==> src/rtl/peaks_pkg.sv <==
// Shared definitions for the peak-frame capture path: register map, word/frame
// layouts and the peak packing helper.
package peaks_pkg;

    // Build configuration of the peak detector feeding this path.
    localparam int PEAKS_N = 6;
    localparam int FREQ_W  = 7;
    localparam int AMPL_W  = 18;

    localparam logic [1:0] ADDR_STATUS = 2'd0;
    localparam logic [1:0] ADDR_DATA   = 2'd1;
    localparam logic [1:0] ADDR_SEQ    = 2'd2;
    localparam logic [1:0] ADDR_CTRL   = 2'd3;

    localparam logic [7:0] DROP_SAT = 8'd255;

    typedef struct packed {
        logic [7:0]  freq;
        logic [23:0] ampl;
    } peak_word_t;

    typedef struct packed {
        peak_word_t [PEAKS_N-1:0] words;
        logic [15:0]              seq;
    } frame_t;

    // Caller supplies freq zero-extended and amplitude sign-extended.
    function automatic peak_word_t pack_peak(input logic [7:0] freq,
                                             input logic signed [23:0] ampl);
        peak_word_t w;
        w.freq = freq;
        w.ampl = ampl;
        return w;
    endfunction

endpackage

==> src/rtl/peak_frame_ram.sv <==
// Frame storage: one lane RAM per peak slot so a whole frame is written in one
// cycle, with an asynchronous read addressed by {frame slot, word index}.
module peak_frame_ram
    import peaks_pkg::*;
#(
    parameter int  DEPTH = 8,
    localparam int PW    = $clog2(DEPTH),
    localparam int WPW   = (PEAKS_N > 1) ? $clog2(PEAKS_N) : 1
) (
    input  logic             clk,
    input  logic             we_i,
    input  logic [PW-1:0]    waddr_i,
    input  frame_t           wdata_i,
    input  logic [PW-1:0]    raddr_i,
    input  logic [WPW-1:0]   word_i,
    output peak_word_t       rword_o,
    output logic [15:0]      rseq_o
);

    peak_word_t  lane_rd [PEAKS_N];
    logic [15:0] seq_mem [DEPTH];

    for (genvar gi = 0; gi < PEAKS_N; gi++) begin : g_lane
        peak_word_t lane_mem [DEPTH];

        always_ff @(posedge clk) begin
            if (we_i) begin
                lane_mem[waddr_i] <= wdata_i.words[gi];
            end
        end

        assign lane_rd[gi] = lane_mem[raddr_i];
    end

    always_ff @(posedge clk) begin
        if (we_i) begin
            seq_mem[waddr_i] <= wdata_i.seq;
        end
    end

    assign rseq_o = seq_mem[raddr_i];

    always_comb begin
        rword_o = '0;
        for (int i = 0; i < PEAKS_N; i++) begin
            if (word_i == WPW'(i)) begin
                rword_o = lane_rd[i];
            end
        end
    end

endmodule

==> src/rtl/peak_frame_reader.sv <==
// Captures one peak list per valid_in pulse into a DEPTH-frame FIFO and serves
// it word by word over an Avalon-MM slave with status, sequence and control.
module peak_frame_reader
    import peaks_pkg::*;
#(
    parameter int DEPTH      = 8,
    parameter int PEAKS      = PEAKS_N,
    parameter int FREQ_WIDTH = FREQ_W,
    parameter int AMPL_WIDTH = AMPL_W
) (
    input  logic                                CLOCK_50,
    input  logic                                reset,
    input  logic                                valid_in,
    input  logic [PEAKS-1:0][AMPL_WIDTH-1:0]    amplitudes_in,
    input  logic [PEAKS-1:0][FREQ_WIDTH-1:0]    freqs_in,
    input  logic                                chipselect,
    input  logic                                read,
    input  logic                                write,
    input  logic [1:0]                          address,
    input  logic [31:0]                         writedata,
    output logic [31:0]                         readdata,
    output logic                                irq
);

    localparam int PW  = $clog2(DEPTH);
    localparam int CW  = PW + 1;
    localparam int WPW = (PEAKS > 1) ? $clog2(PEAKS) : 1;

    logic            v1_q, v2_q;
    logic [PW-1:0]   head_q, head_d;
    logic [PW-1:0]   tail_q, tail_d;
    logic [CW-1:0]   count_q, count_d;
    logic [WPW-1:0]  wptr_q, wptr_d;
    logic [15:0]     seq_q, seq_d;
    logic            ovf_q, ovf_d;
    logic [7:0]      drop_q, drop_d;
    logic [31:0]     rdata_q, rdata_d;
    logic            irq_q;

    logic            capture, rd_en, wr_en, empty, full;
    logic            flush, clear, data_rd, pop, accept, drop;
    frame_t          cap_frame;
    peak_word_t      rd_word;
    logic [15:0]     rd_seq;
    logic            unused_wdata;

    assign unused_wdata = ^writedata[31:2];

    // Second-stage detect gives the peak detector one cycle to settle.
    assign capture = v1_q & ~v2_q;
    assign rd_en   = chipselect & read;
    assign wr_en   = chipselect & write;
    assign empty   = (count_q == '0);
    assign full    = (count_q == CW'(DEPTH));
    assign flush   = wr_en && (address == ADDR_CTRL) && writedata[1];
    assign clear   = wr_en && (address == ADDR_CTRL) && writedata[0];
    assign data_rd = rd_en && (address == ADDR_DATA) && !empty;
    assign pop     = data_rd && (wptr_q == WPW'(PEAKS - 1));
    // A same-cycle final-word pop frees a slot, so a full FIFO still accepts.
    assign accept  = capture && !flush && (!full || pop);
    assign drop    = capture && !flush && full && !pop;

    always_comb begin
        cap_frame     = '0;
        cap_frame.seq = seq_q;
        for (int i = 0; i < PEAKS; i++) begin
            cap_frame.words[i] = pack_peak(8'(freqs_in[i]),
                                           24'($signed(amplitudes_in[i])));
        end
    end

    peak_frame_ram #(
        .DEPTH (DEPTH)
    ) u_ram (
        .clk     (CLOCK_50),
        .we_i    (accept),
        .waddr_i (tail_q),
        .wdata_i (cap_frame),
        .raddr_i (head_q),
        .word_i  (wptr_q),
        .rword_o (rd_word),
        .rseq_o  (rd_seq)
    );

    always_comb begin
        rdata_d = rdata_q;
        if (rd_en) begin
            case (address)
                ADDR_STATUS: rdata_d = {ovf_q, 7'd0, drop_q, 16'(count_q)};
                ADDR_DATA:   rdata_d = empty ? 32'd0 : rd_word;
                ADDR_SEQ:    rdata_d = empty ? 32'd0 : {16'd0, rd_seq};
                default:     rdata_d = 32'd0;
            endcase
        end
    end

    always_comb begin
        head_d  = head_q;
        tail_d  = tail_q;
        count_d = count_q;
        wptr_d  = wptr_q;
        seq_d   = seq_q;
        ovf_d   = ovf_q;
        drop_d  = drop_q;

        if (data_rd) begin
            if (pop) begin
                wptr_d = '0;
                head_d = head_q + PW'(1);
            end else begin
                wptr_d = wptr_q + WPW'(1);
            end
        end

        if (accept) begin
            tail_d = tail_q + PW'(1);
        end

        if (accept && !pop) begin
            count_d = count_q + CW'(1);
        end else if (pop && !accept) begin
            count_d = count_q - CW'(1);
        end

        if (capture) begin
            seq_d = seq_q + 16'd1;
        end

        if (clear) begin
            ovf_d  = 1'b0;
            drop_d = 8'd0;
        end

        if (drop) begin
            ovf_d = 1'b1;
            if (drop_d != DROP_SAT) begin
                drop_d = drop_d + 8'd1;
            end
        end

        if (flush) begin
            head_d  = '0;
            tail_d  = '0;
            count_d = '0;
            wptr_d  = '0;
        end
    end

    always_ff @(posedge CLOCK_50) begin
        if (reset) begin
            v1_q    <= 1'b0;
            v2_q    <= 1'b0;
            head_q  <= '0;
            tail_q  <= '0;
            count_q <= '0;
            wptr_q  <= '0;
            seq_q   <= '0;
            ovf_q   <= 1'b0;
            drop_q  <= '0;
            rdata_q <= '0;
            irq_q   <= 1'b0;
        end else begin
            v1_q    <= valid_in;
            v2_q    <= v1_q;
            head_q  <= head_d;
            tail_q  <= tail_d;
            count_q <= count_d;
            wptr_q  <= wptr_d;
            seq_q   <= seq_d;
            ovf_q   <= ovf_d;
            drop_q  <= drop_d;
            rdata_q <= rdata_d;
            irq_q   <= (count_d != '0);
        end
    end

    assign readdata = rdata_q;
    assign irq      = irq_q;

endmodule
==> config.mk <==
export PLATFORM = asap7
export DESIGN_NAME = peak_frame_reader
export DESIGN_NICKNAME = d
export VERILOG_FILES = /design/src/rtl/peaks_pkg.sv /design/src/rtl/peak_frame_ram.sv /design/src/rtl/peak_frame_reader.sv
export SDC_FILE = /design/constraint.sdc
export NUM_CORES = 1
export LEC_CHECK = 0
export BUFFER_PORTS_ARGS = -buffer_cell BUFx2_ASAP7_75t_R
export CAP_MARGIN = 10
export CORE_MARGIN = 1.2
export CORE_UTILIZATION = 50
export CORNER = TC
export DETAILED_ROUTE_END_ITERATION = 6
export GPL_ROUTABILITY_DRIVEN = 0
export GPL_TIMING_DRIVEN = 0
export PLACE_DENSITY = 0.76
export SLEW_MARGIN = 30
export SYNTH_ARGS = -nofsm -noshare
export SYNTH_HDL_FRONTEND = slang
export SYNTH_SLANG_ARGS = --single-unit
==> constraint.sdc <==
# times in ps, capacitances in fF
create_clock -name CLOCK_50 -period 415 [get_ports CLOCK_50]
set_input_delay 83 -clock CLOCK_50 [delete_from_list [all_inputs] [get_ports CLOCK_50]]
set_output_delay 83 -clock CLOCK_50 [all_outputs]
set_load 1 [all_outputs]
* Word level (Yosys, flattened, before mapping)
Memories as Yosys holds them, arrays and structs flattened. A register that Yosys moved wholly into a read port is not among the register bits.
Index checks and enable logic that the tools add are counted.
** Word-level totals
- Register bits after elaboration :: 73
- Latch bits :: 0
- Logic and storage cells :: 98
- Input port bits :: 190
- Bits in read-only memories :: 0
- Bits in writable memories :: 1616
- Output and inout port bits :: 33
- Memories kept :: 7
** Cells by class
- Shift-type cells :: 0
- Muxes and demuxes :: 34
- $lt $le $gt $ge :: 0
- Equality and inequality tests :: 10
- Divide/modulo/power cells :: 0
- Add/subtract/negate cells :: 7
- Multiply operators :: 0
- Bitwise operators :: 4
- Reductions and logical operators :: 25
** Memories
- u_ram.g_lane[0].lane_mem :: depth 8, bits a word 31, read ports 1, clocked after memory_dff 1, wr ports 1, line peak_frame_ram.sv:24 : peak_word_t lane_mem [DEPTH];
- u_ram.g_lane[1].lane_mem :: depth 8, bits a word 31, read ports 1, clocked after memory_dff 1, wr ports 1, line peak_frame_ram.sv:24
- u_ram.g_lane[2].lane_mem :: depth 8, bits a word 31, read ports 1, clocked after memory_dff 1, wr ports 1, line peak_frame_ram.sv:24
- u_ram.g_lane[3].lane_mem :: depth 8, bits a word 31, read ports 1, clocked after memory_dff 1, wr ports 1, line peak_frame_ram.sv:24
- u_ram.g_lane[4].lane_mem :: depth 8, bits a word 31, read ports 1, clocked after memory_dff 1, wr ports 1, line peak_frame_ram.sv:24
- u_ram.g_lane[5].lane_mem :: depth 8, bits a word 31, read ports 1, clocked after memory_dff 1, wr ports 1, line peak_frame_ram.sv:24
- +1 memories
** Operators by type and width (count)
- two-way mux 32 bit :: 7
- one-hot mux 32 bit (3 select lines) :: 1
- two-way mux 3 bit :: 15
- two-way mux 8 bit :: 3
- adder 16 x 1 -> 16 bit, second input constant :: 1
- two-way mux 16 bit :: 1
- logical AND 1 bit :: 12
- two-way mux 4 bit :: 3
- adder 3 x 1 -> 3 bit, second input constant :: 3
- adder 8 x 1 -> 8 bit, second input constant :: 1
- inequality test 8 bit, second input constant :: 1
- equality test 3 x 2 -> 1 bit, second input constant :: 2
- equality test 3 bit, second input constant :: 2
- logical NOT 1 bit :: 5
- adder 4 x 1 -> 4 bit, second input constant :: 1
- equality test 2 bit, second input constant :: 2
- equality test 4 bit, second input constant :: 1
- logical NOT 4 bit :: 1
- two-way mux 1 bit :: 4
- nonzero test 4 bit :: 1
- subtractor 4 x 1 -> 4 bit, second input constant :: 1
- AND 1 bit :: 3
- equality test 3 x 1 -> 1 bit, second input constant :: 1
- logical NOT 3 bit :: 1
- other kinds (7) :: 7

* Depth between registers and ports, before layout
Gate-level depths: netlist of the first run.
- Depth in word-level cells :: 12
- Mapped depth :: 12
- Gate-level depth less buffers :: 6

* Hierarchy
Synthesis of the first run repeated with hierarchy kept, for this count alone.
** Second synthesis, totals
- Cell total of the unflattened synthesis :: 8915
- Area, all modules :: 1133.945 um^2
** Modules (own cells, without submodules)
- peak_frame_ram :: instances 1, cells each 8517, sequential area each 485.222 um^2, area an instance 1082.711 um^2
- peak_frame_reader :: instances 1, cells each 398, sequential area each 21.287 um^2, area an instance 51.234 um^2

* Least setup slack after synthesis of the first run
OpenSTA, ideal clock, no wires.
- Kind :: reg-to-reg
- From :: register count_q[2]
- To :: memory u_ram.g_lane[1].lane_mem[3][0] (netlist bit)
- Required time :: 397.0 ps
- Setup slack :: 21.8 ps
- Arrival time :: 375.2 ps
- Clock period less this slack :: 393.2 ps
- Cell stages (with the launch flop) :: 11
- Buffers on the path :: 4
- Setup time :: 18.0 ps
- Path through :: DFFHQNx1 AND4x2 OR4x1 BUFx6f OA21x2 BUFx6f OR5x2 BUFx3 BUFx4f NAND2x1 OA21x2
** On the way
- Cells in the longest elaborated chain, start to end :: 8
- Elaborated cells between the ends (all ways) :: 10
- Those cells by class :: 1 x eq/ne; 2 x mux; 7 x reduce/logical
** RTL lines
- start: declaration :: line peak_frame_reader.sv:32 : logic [CW-1:0] count_q, count_d;
- start signal: assignment :: line peak_frame_reader.sv:167 : count_q <= count_d;
- logical NOT 4 bit :: line peak_frame_reader.sv:53 : assign empty = (count_q == '0);
- logical NOT 1 bit :: line peak_frame_reader.sv:57 : assign data_rd = rd_en && (address == ADDR_DATA) && !empty;
- logical AND 1 bit :: line peak_frame_reader.sv:57
- logical AND 1 bit :: line peak_frame_reader.sv:58 : assign pop = data_rd && (wptr_q == WPW'(PEAKS - 1));
- logical OR 1 bit (*) :: line peak_frame_reader.sv:60 : assign accept = capture && !flush && (!full || pop);
- logical AND 1 bit (*) :: line peak_frame_reader.sv:60
- two-way mux 1 bit (*) :: line peak_frame_ram.sv:27 : if (we_i) begin
- two-way mux 1 bit (implied by the code) (*) :: line peak_frame_ram.sv:28 : lane_mem[waddr_i] <= wdata_i.words[gi];
- end: declaration :: line peak_frame_ram.sv:24
Mark *: on every way between the ends. The rest lies on a longest branch, timed or not.

==> flow_summary_export.csv, run 1 <==
group,metric,value,unit
outcome,status,"finished with violations",
cells_and_area,drive_above_1_share,40.40,%
routing,firstDrtPassIters,6,
floorplanning,die-width,45.66,um
routing,avgViaCountPerCell,9.210,
sta,hold_viol,0,
placement,placedCellCount,7876,
synth,yosysMostFrequentCell,"DFFHQNx1",
sta,tightest_slew,130.4,ps
routing,dr_wl_m4,7.124,mm
floorplanning,io_pins,223,
synth,synthArstFlopShare,0,%
synth,synth_area_leaders,"DFFHQNx1 (44%), NAND2x1 (12%), OA21x2 (8.9%), AND2x2 (6.7%), OA211x2 (6.7%)",
routing,detail_route.wl_per_cell,4.303,um
placement,port_buffers,191,
clock_tree,cts.clk_slew.worst_paths,23,ps
routing,wirelength,34.60,mm
worst_setup_path,cp_num_cells,8,
worst_setup_path,critPathBufInv,3,
synth,synth_cells,7287,
cells_and_area,syn2layout_area_growth,8.841,%
worst_setup_path,r2r_setup_slack,-14,ps
power,p_leak,983.6,nW
cells_and_area,fin_area,0.001019,mm^2
synth,syn_area,935.8,um^2
sta,layout_setup_ws,-14.07,ps
synth,synthTopCellsByCount,"DFFHQNx1 (1,404), NAND2x1 (1,313), OA21x2 (815)",
sta,fin_crit,429.1,ps
sta,setup_viol,11,
synth,avgSynthCellArea,0.1284,um^2
worst_setup_path,worstPathCellList,"BUFx3 -> BUFx2 -> BUFx2 -> OA211x2 -> AO21x1 -> OA21x2 -> OR4x1 -> OA221x2",
sta,slew_violations,0,
routing,wl_m2,9.890,mm
floorplanning,initial_core_util,50.46,%
worst_setup_path,rr_endpoint,"readdata[16]",
global_routing,grt_use_total,18.93,%
synth,synth_top_area_cell,"DFFHQNx1",
synth,ys_seq_area_share,43.75,%
cells_and_area,antennaDiodeCount,0,
sta,max_freq,2331,MHz
clock_tree,clockBufferDepth,3,
placement,preCtsSetupSlack,-84.17,ps
flow_run,drv_cap,0,
cells_and_area,final_nets,7773,
routing,drc,0,
floorplanning,dieArea,0.002085,mm^2
synth,ys.flop_type,"DFFHQNx1",
worst_setup_path,crit_fanout,10,
floorplanning,core,0.001855,mm^2
synth,ys_types,38,
global_routing,grt_pass1_vias,61350,
power,irDropWorstVdd,6521,uV
synth,synth-seq-cells,1404,
worst_setup_path,cpMaxStageDelayCell,"DFFHQNx1",
worst_setup_path,crit_path_end,"readdata[16]",
synth,syn_nets,7477,
clock_tree,clock_latency,105,ps
power,p_per_area,10380,mW/mm^2
worst_setup_path,cp_data_required_time,501,ps
routing,vias,74060,
clock_tree,root_buffer,"BUFx16f",
routing,drtAntennaViolNets,0,
worst_setup_path,reg2reg_depth,8,
routing,drt-initial-drc-count,1917,
outcome,failed_checks,"negative setup slack",
worst_setup_path,critPathCaptureType,"flop",
floorplanning,placementRows,159,
worst_setup_path,critPathLaunchType,"flop",
sta,max_slew_margin,59.26,%
clock_tree,cts_buffers,77,
floorplanning,fp.dieH,45.66,um
worst_setup_path,crit_path_frequent_cell,"BUFx2",
clock_tree,cts_tree,"built",
placement,post-dp-hpwl,24.98,mm
clock_tree,clkSinkCount,1404,
hold_path,hold_path.class,"input pin to flop",
global_routing,grt_pass1_wl,45.31,mm
sta,fin_crit_sh,103.4,%
clock_tree,h-tree-depth,3,
worst_setup_path,critical_path_class,"flop to flop",
sta,rsz0062_at_grt,"true",
synth,ys_warn_count,1,
global_routing,grt_overflow,0,
routing,wl_m3,14.79,mm
sta,finClkSkew,13.39,ps
worst_setup_path,worstPathArrival,515,ps
cells_and_area,finalNonFillerCells,8041,
global_routing,grt_start_max_net_pins,27,
worst_setup_path,slowest_delay,68,ps
synth,yosys.area.top_type_share,43.75,%
worst_setup_path,crit_family,"compound AO/OA/AOI/OAI gates",
placement,place_area,961.3,um^2
power,p_total,0.01057,W
area by class of cell:
type	instances	area, um^2
plain buffers	580	55.97
clock buffers	123	41.82
clock inverters	16	2.129
fillers	9033	836.0
inverters	603	26.40
multi-input cells	4698	454.2
flip-flops and latches	1404	409.4
well taps	398	11.61
repair buffers	219	16.99
logic make-up (layout without fill, tap and decap cells):
| family | count (synthesis) | in the layout | share of synthesized area [%] |
|---|---|---|---|
| buffers and inverters | 1185 | 1541 | 7.757 |
| flip-flops | 1404 | 1404 | 43.75 |
| AO/OA/AOI/OAI | 2313 | 2313 | 25.92 |
| XOR/XNOR | 10 | 10 | 0.1714 |
| AND/OR/NAND/NOR | 2375 | 2375 | 22.40 |
placed cells by master (no fill, tap or decap), types with 32 or more instances in the layout:
master / instances
BUFx3: 167
INVx1: 601
AND2x2: 717
BUFx24: 78
DFFHQNx1: 1404
BUFx2: 500
OA21x2: 815
AOI21x1: 135
AOI22x1: 34
OR4x1: 53
OAI21x1: 32
AO21x1: 667
OR3x1: 150
BUFx4f: 72
AND3x1: 47
BUFx6f: 52
NAND2x1: 1309
NOR2x1: 49
OA211x2: 537
sequential cells by signal, indices dropped and copies added, names as in the netlist, named ones only:
name,flops
v1_q,1
wptr_q,3
readdata,32
u_ram.seq_mem,128
count_q,4
u_ram.g_lane.lane_mem,1200
v2_q,1
head_q,3
drop_q,8
tail_q,3
seq_q,16
ovf_q,1
irq,1
per-layer routing:
metal  track usage [%]  part of all wire (%)
M2               38.47                    29
M3               34.41                    43
M4               11.96                    21
M5               8.464                   7.1
M6              0.6570                  0.63
M7              0.4800                  0.33
per-stage QoR:
stage,hold slack (ps),setup TNS (ps),util (%)
floorplan,63.64,0,-
global placement,64.62,-52372,51.84
detailed placement,64.72,-52619,51.84
CTS,0.05020,-89.12,54.78
global route,8.128,-13.09,54.92
finish,11.63,-84.52,54.92
repair_timing:
action / in CTS / in global routing
gates resized for setup: 354 / 56
endpoints found under the setup margin: 1304 / 633
setup buffers: 11 / 7
hold endpoints to repair: 1 / 0
pin swaps: 4 / 5
cloned: 5 / 4
hold buffers: 1 / 0
where the power goes:
group          total [W]  internal [W]  switching, W
logic            0.00177       0.00109      0.000683
registers        0.00505       0.00472      0.000330
clock network    0.00375       0.00226       0.00150
total             0.0106       0.00806       0.00251
how the worst min path moves through the flow:
stage | endpoint | start | slack [ps] | depth (start not counted)
detailed placement | u_ram.g_lane[0].lane_mem[2][29] | u_ram.g_lane[0].lane_mem[2][29] | 65 | 2
floorplan | u_ram.g_lane[0].lane_mem[0][25] | u_ram.g_lane[0].lane_mem[0][25] | 64 | 2
global placement | u_ram.g_lane[1].lane_mem[4][28] | u_ram.g_lane[1].lane_mem[4][28] | 65 | 2
CTS | u_ram.g_lane[0].lane_mem[3][5] | amplitudes_in[5] | 0.05 | 2
global route | u_ram.g_lane[2].lane_mem[3][6] | amplitudes_in[42] | 8 | 2
finish | u_ram.g_lane[2].lane_mem[3][6] | amplitudes_in[42] | 12 | 2
Power figures use the tool's default switching activity.
==> run 2: changes to the inputs <==
==> constraint.sdc (replaced) <==
# times in ps, capacitances in fF
create_clock -name CLOCK_50 -period 400 [get_ports CLOCK_50]
set_input_delay 80 -clock CLOCK_50 [delete_from_list [all_inputs] [get_ports CLOCK_50]]
set_output_delay 80 -clock CLOCK_50 [all_outputs]
set_load 1 [all_outputs]
==> run 2 against run 1 <==
- the run still ends with negative setup slack unresolved
- sequential power rose by 4%
- first-iteration DRC count rose by 4.0%
- hold slack got worse by 1.5 ps
- sequential cell count did not move
- setup slack improved by 1.9 ps
- clock-buffer cell count did not move
- clock skew fell by 1.0 ps
- critical path depth rose by 1
- via count rose by 1.0%
- critical endpoint unchanged
==> flow_summary_export.csv, run 2 (synthesized netlist as in run 1, its figures left out) <==
group,metric,value,unit
global_routing,grt_overflow,0,
cells_and_area,final_common_cell,"DFFHQNx1",
cells_and_area,antennaDiodeCount,0,
cells_and_area,largest_reg_flops,1200,
worst_setup_path,cp_data_required_time,487,ps
sta,max_slew_margin,56.85,%
power,combinationalPowerShare,16.8,%
sta,fin_crit,412.1,ps
sta,tightest_slew,138.1,ps
global_routing,grt_start_max_net_pins,27,
clock_tree,h-tree-depth,3,
cells_and_area,top_register,"u_ram.g_lane.lane_mem",
sta,finClkSkew,12.37,ps
outcome,failed_checks,"negative setup slack",
sta,holdWs,10.11,ps
worst_setup_path,crit_fanout,10,
routing,wl_m2,10.07,mm
clock_tree,cts_tree,"built",
cells_and_area,mostFrequentLayoutCells,"DFFHQNx1 (1,403), NAND2x1 (1,311), OA21x2 (816), AND2x2 (717), AO21x1 (667)",
routing,drt-initial-drc-count,1994,
routing,firstDrtPassIters,5,
power,irDropWorstVdd,6749,uV
floorplanning,io_pins,223,
routing,avgViaCountPerCell,9.276,
placement,preCtsSetupSlack,-96.17,ps
routing,vias,74810,
sta,layout_setup_ws,-12.12,ps
clock_tree,cts_buffers,77,
outcome,status,"finished with violations",
clock_tree,clockBufferDepth,3,
floorplanning,initial_core_util,50.46,%
power,p_per_area,10710,mW/mm^2
clock_tree,cts.clk_slew.worst_paths,24,ps
power,p_switching,0.002609,W
placement,port_buffers,191,
power,clkPwrFrac,35.5,%
placement,place_area,961.3,um^2
cells_and_area,drive_above_1_share,40.63,%
global_routing,grt_use_total,19.02,%
clock_tree,clkSinkCount,1404,
power,p_int,0.008366,W
floorplanning,core,0.001855,mm^2
floorplanning,die-width,45.66,um
worst_setup_path,critPathCaptureType,"flop",
power,switching_share,23.77,%
cells_and_area,fin_area,0.001025,mm^2
floorplanning,fp.dieH,45.66,um
worst_setup_path,critPathLaunchType,"flop",
floorplanning,dieArea,0.002085,mm^2
routing,wirelength,34.73,mm
sta,max_freq,2426,MHz
cells_and_area,final_nets,7797,
global_routing,grt_pass1_vias,61510,
placement,post-dp-hpwl,24.98,mm
global_routing,grt_pass1_wl,45.59,mm
worst_setup_path,worstPathArrival,499,ps
routing,wl_m3,14.93,mm
routing,detail_route.wl_per_cell,4.306,um
sta,setup_viol,15,
routing,dr_wl_m4,7.142,mm
clock_tree,root_buffer,"BUFx16f",
floorplanning,placementRows,159,
power,seqPwrFrac,47.7,%
sta,slew_violations,0,
cells_and_area,syn2layout_area_growth,9.523,%
hold_path,hold_path.class,"input pin to flop",
power,p_leak,1002,nW
sta,fin_crit_sh,103.0,%
routing,drtAntennaViolNets,0,
sta,hold_viol,0,
clock_tree,clock_latency,104,ps
routing,drc,0,
worst_setup_path,critical_path_class,"flop to flop",
flow_run,drv_cap,0,
[run 2: changes by cell type in the layout (fill, tap and decap cells not counted), moves of 2 or more]
cell,change
BUFx12f,+13
BUFx2,-36
BUFx4f,+29
NAND2x1,+2
BUFx3,+5
BUFx6f,+13
AO32x2,+3
AO32x1,-3
NAND2x2,-2
[run 2: layer usage]
| metal | global-route usage [%] | vias up | part of all wire [%] |
|---|---|---|---|
| M2 | 39.64 | 40360 | 29 |
| M4 | 11.32 | 1225 | 21 |
| M6 | 0 | 9 | 0.25 |
| M5 | 8.279 | 99 | 7.1 |
| M1 | - | 24820 | - |
| M7 | 0.1213 | - | 0.095 |
| M3 | 34.95 | 8305 | 43 |
[run 2: stage by stage]
step / utilization (%) / TNS (ps) / total power (W) / cells
after floorplan: - / 0 / 0.006889 / 7287
after global placement: 51.84 / -68683 / 0.007123 / 7876
after detailed placement: 51.84 / -68947 / 0.007150 / 7876
after CTS: 55.16 / -12.45 / 0.01090 / 8065
after global routing: 55.26 / -2.438 / 0.01112 / 8065
final: 55.26 / -49.33 / 0.01098 / 8065
[run 2: layout make-up]
cell class                      instances  area [um^2]
Buffer                                575        59.91
Clock buffer                          123        41.82
Clock inverter                         16        2.129
Fill cell                            9028        829.7
Inverter                              603        26.42
Multi-Input combinational cell       4699        454.3
Sequential cell                      1404        409.4
Tap cell                              398        11.61
Timing Repair Buffer                  247        19.35
[run 2: critical path: stages, from the launching register on]
cell and delay [ps]:
DFFHQNx1 48, BUFx2 30, BUFx3 31, AND2x2 41, BUFx3 46, OA211x2 47, AO21x1 24, OA21x2 26
OR4x1 45, OA221x2 43
[run 2: final timing paths]
check	startpoint	end	slack (ps)	cells after the start
setup / recovery	flop	readdata[16]	-12	9
hold / removal	amplitudes_in[95]	u_ram.g_lane[5].lane_mem[5][5]	10	2
setup reg to reg	flop	readdata[16]	-12	9
hold reg to reg	u_ram.g_lane[3].lane_mem[5][30]	u_ram.g_lane[3].lane_mem[5][30]	65	2
[run 2: power groups by stage]
stage          Combinational [W]  Sequential, W  Clock, W
4_1_cts                  0.00181        0.00524   0.00384
6_report                 0.00184        0.00524   0.00390
3_5_place_dp             0.00179        0.00536         0
3_3_place_gp             0.00176        0.00536         0
2_1_floorplan            0.00156        0.00533         0
5_1_grt                  0.00190        0.00526   0.00396
[run 2: what timing repair did]
action,4_1_cts,5_1_grt
setup buffers,13,3
resized for setup,498,69
pin swaps,6,3
endpoints found under the setup margin,1351,383
gates cloned,12,2
hold buffers,27,0
hold endpoints to repair,105,0
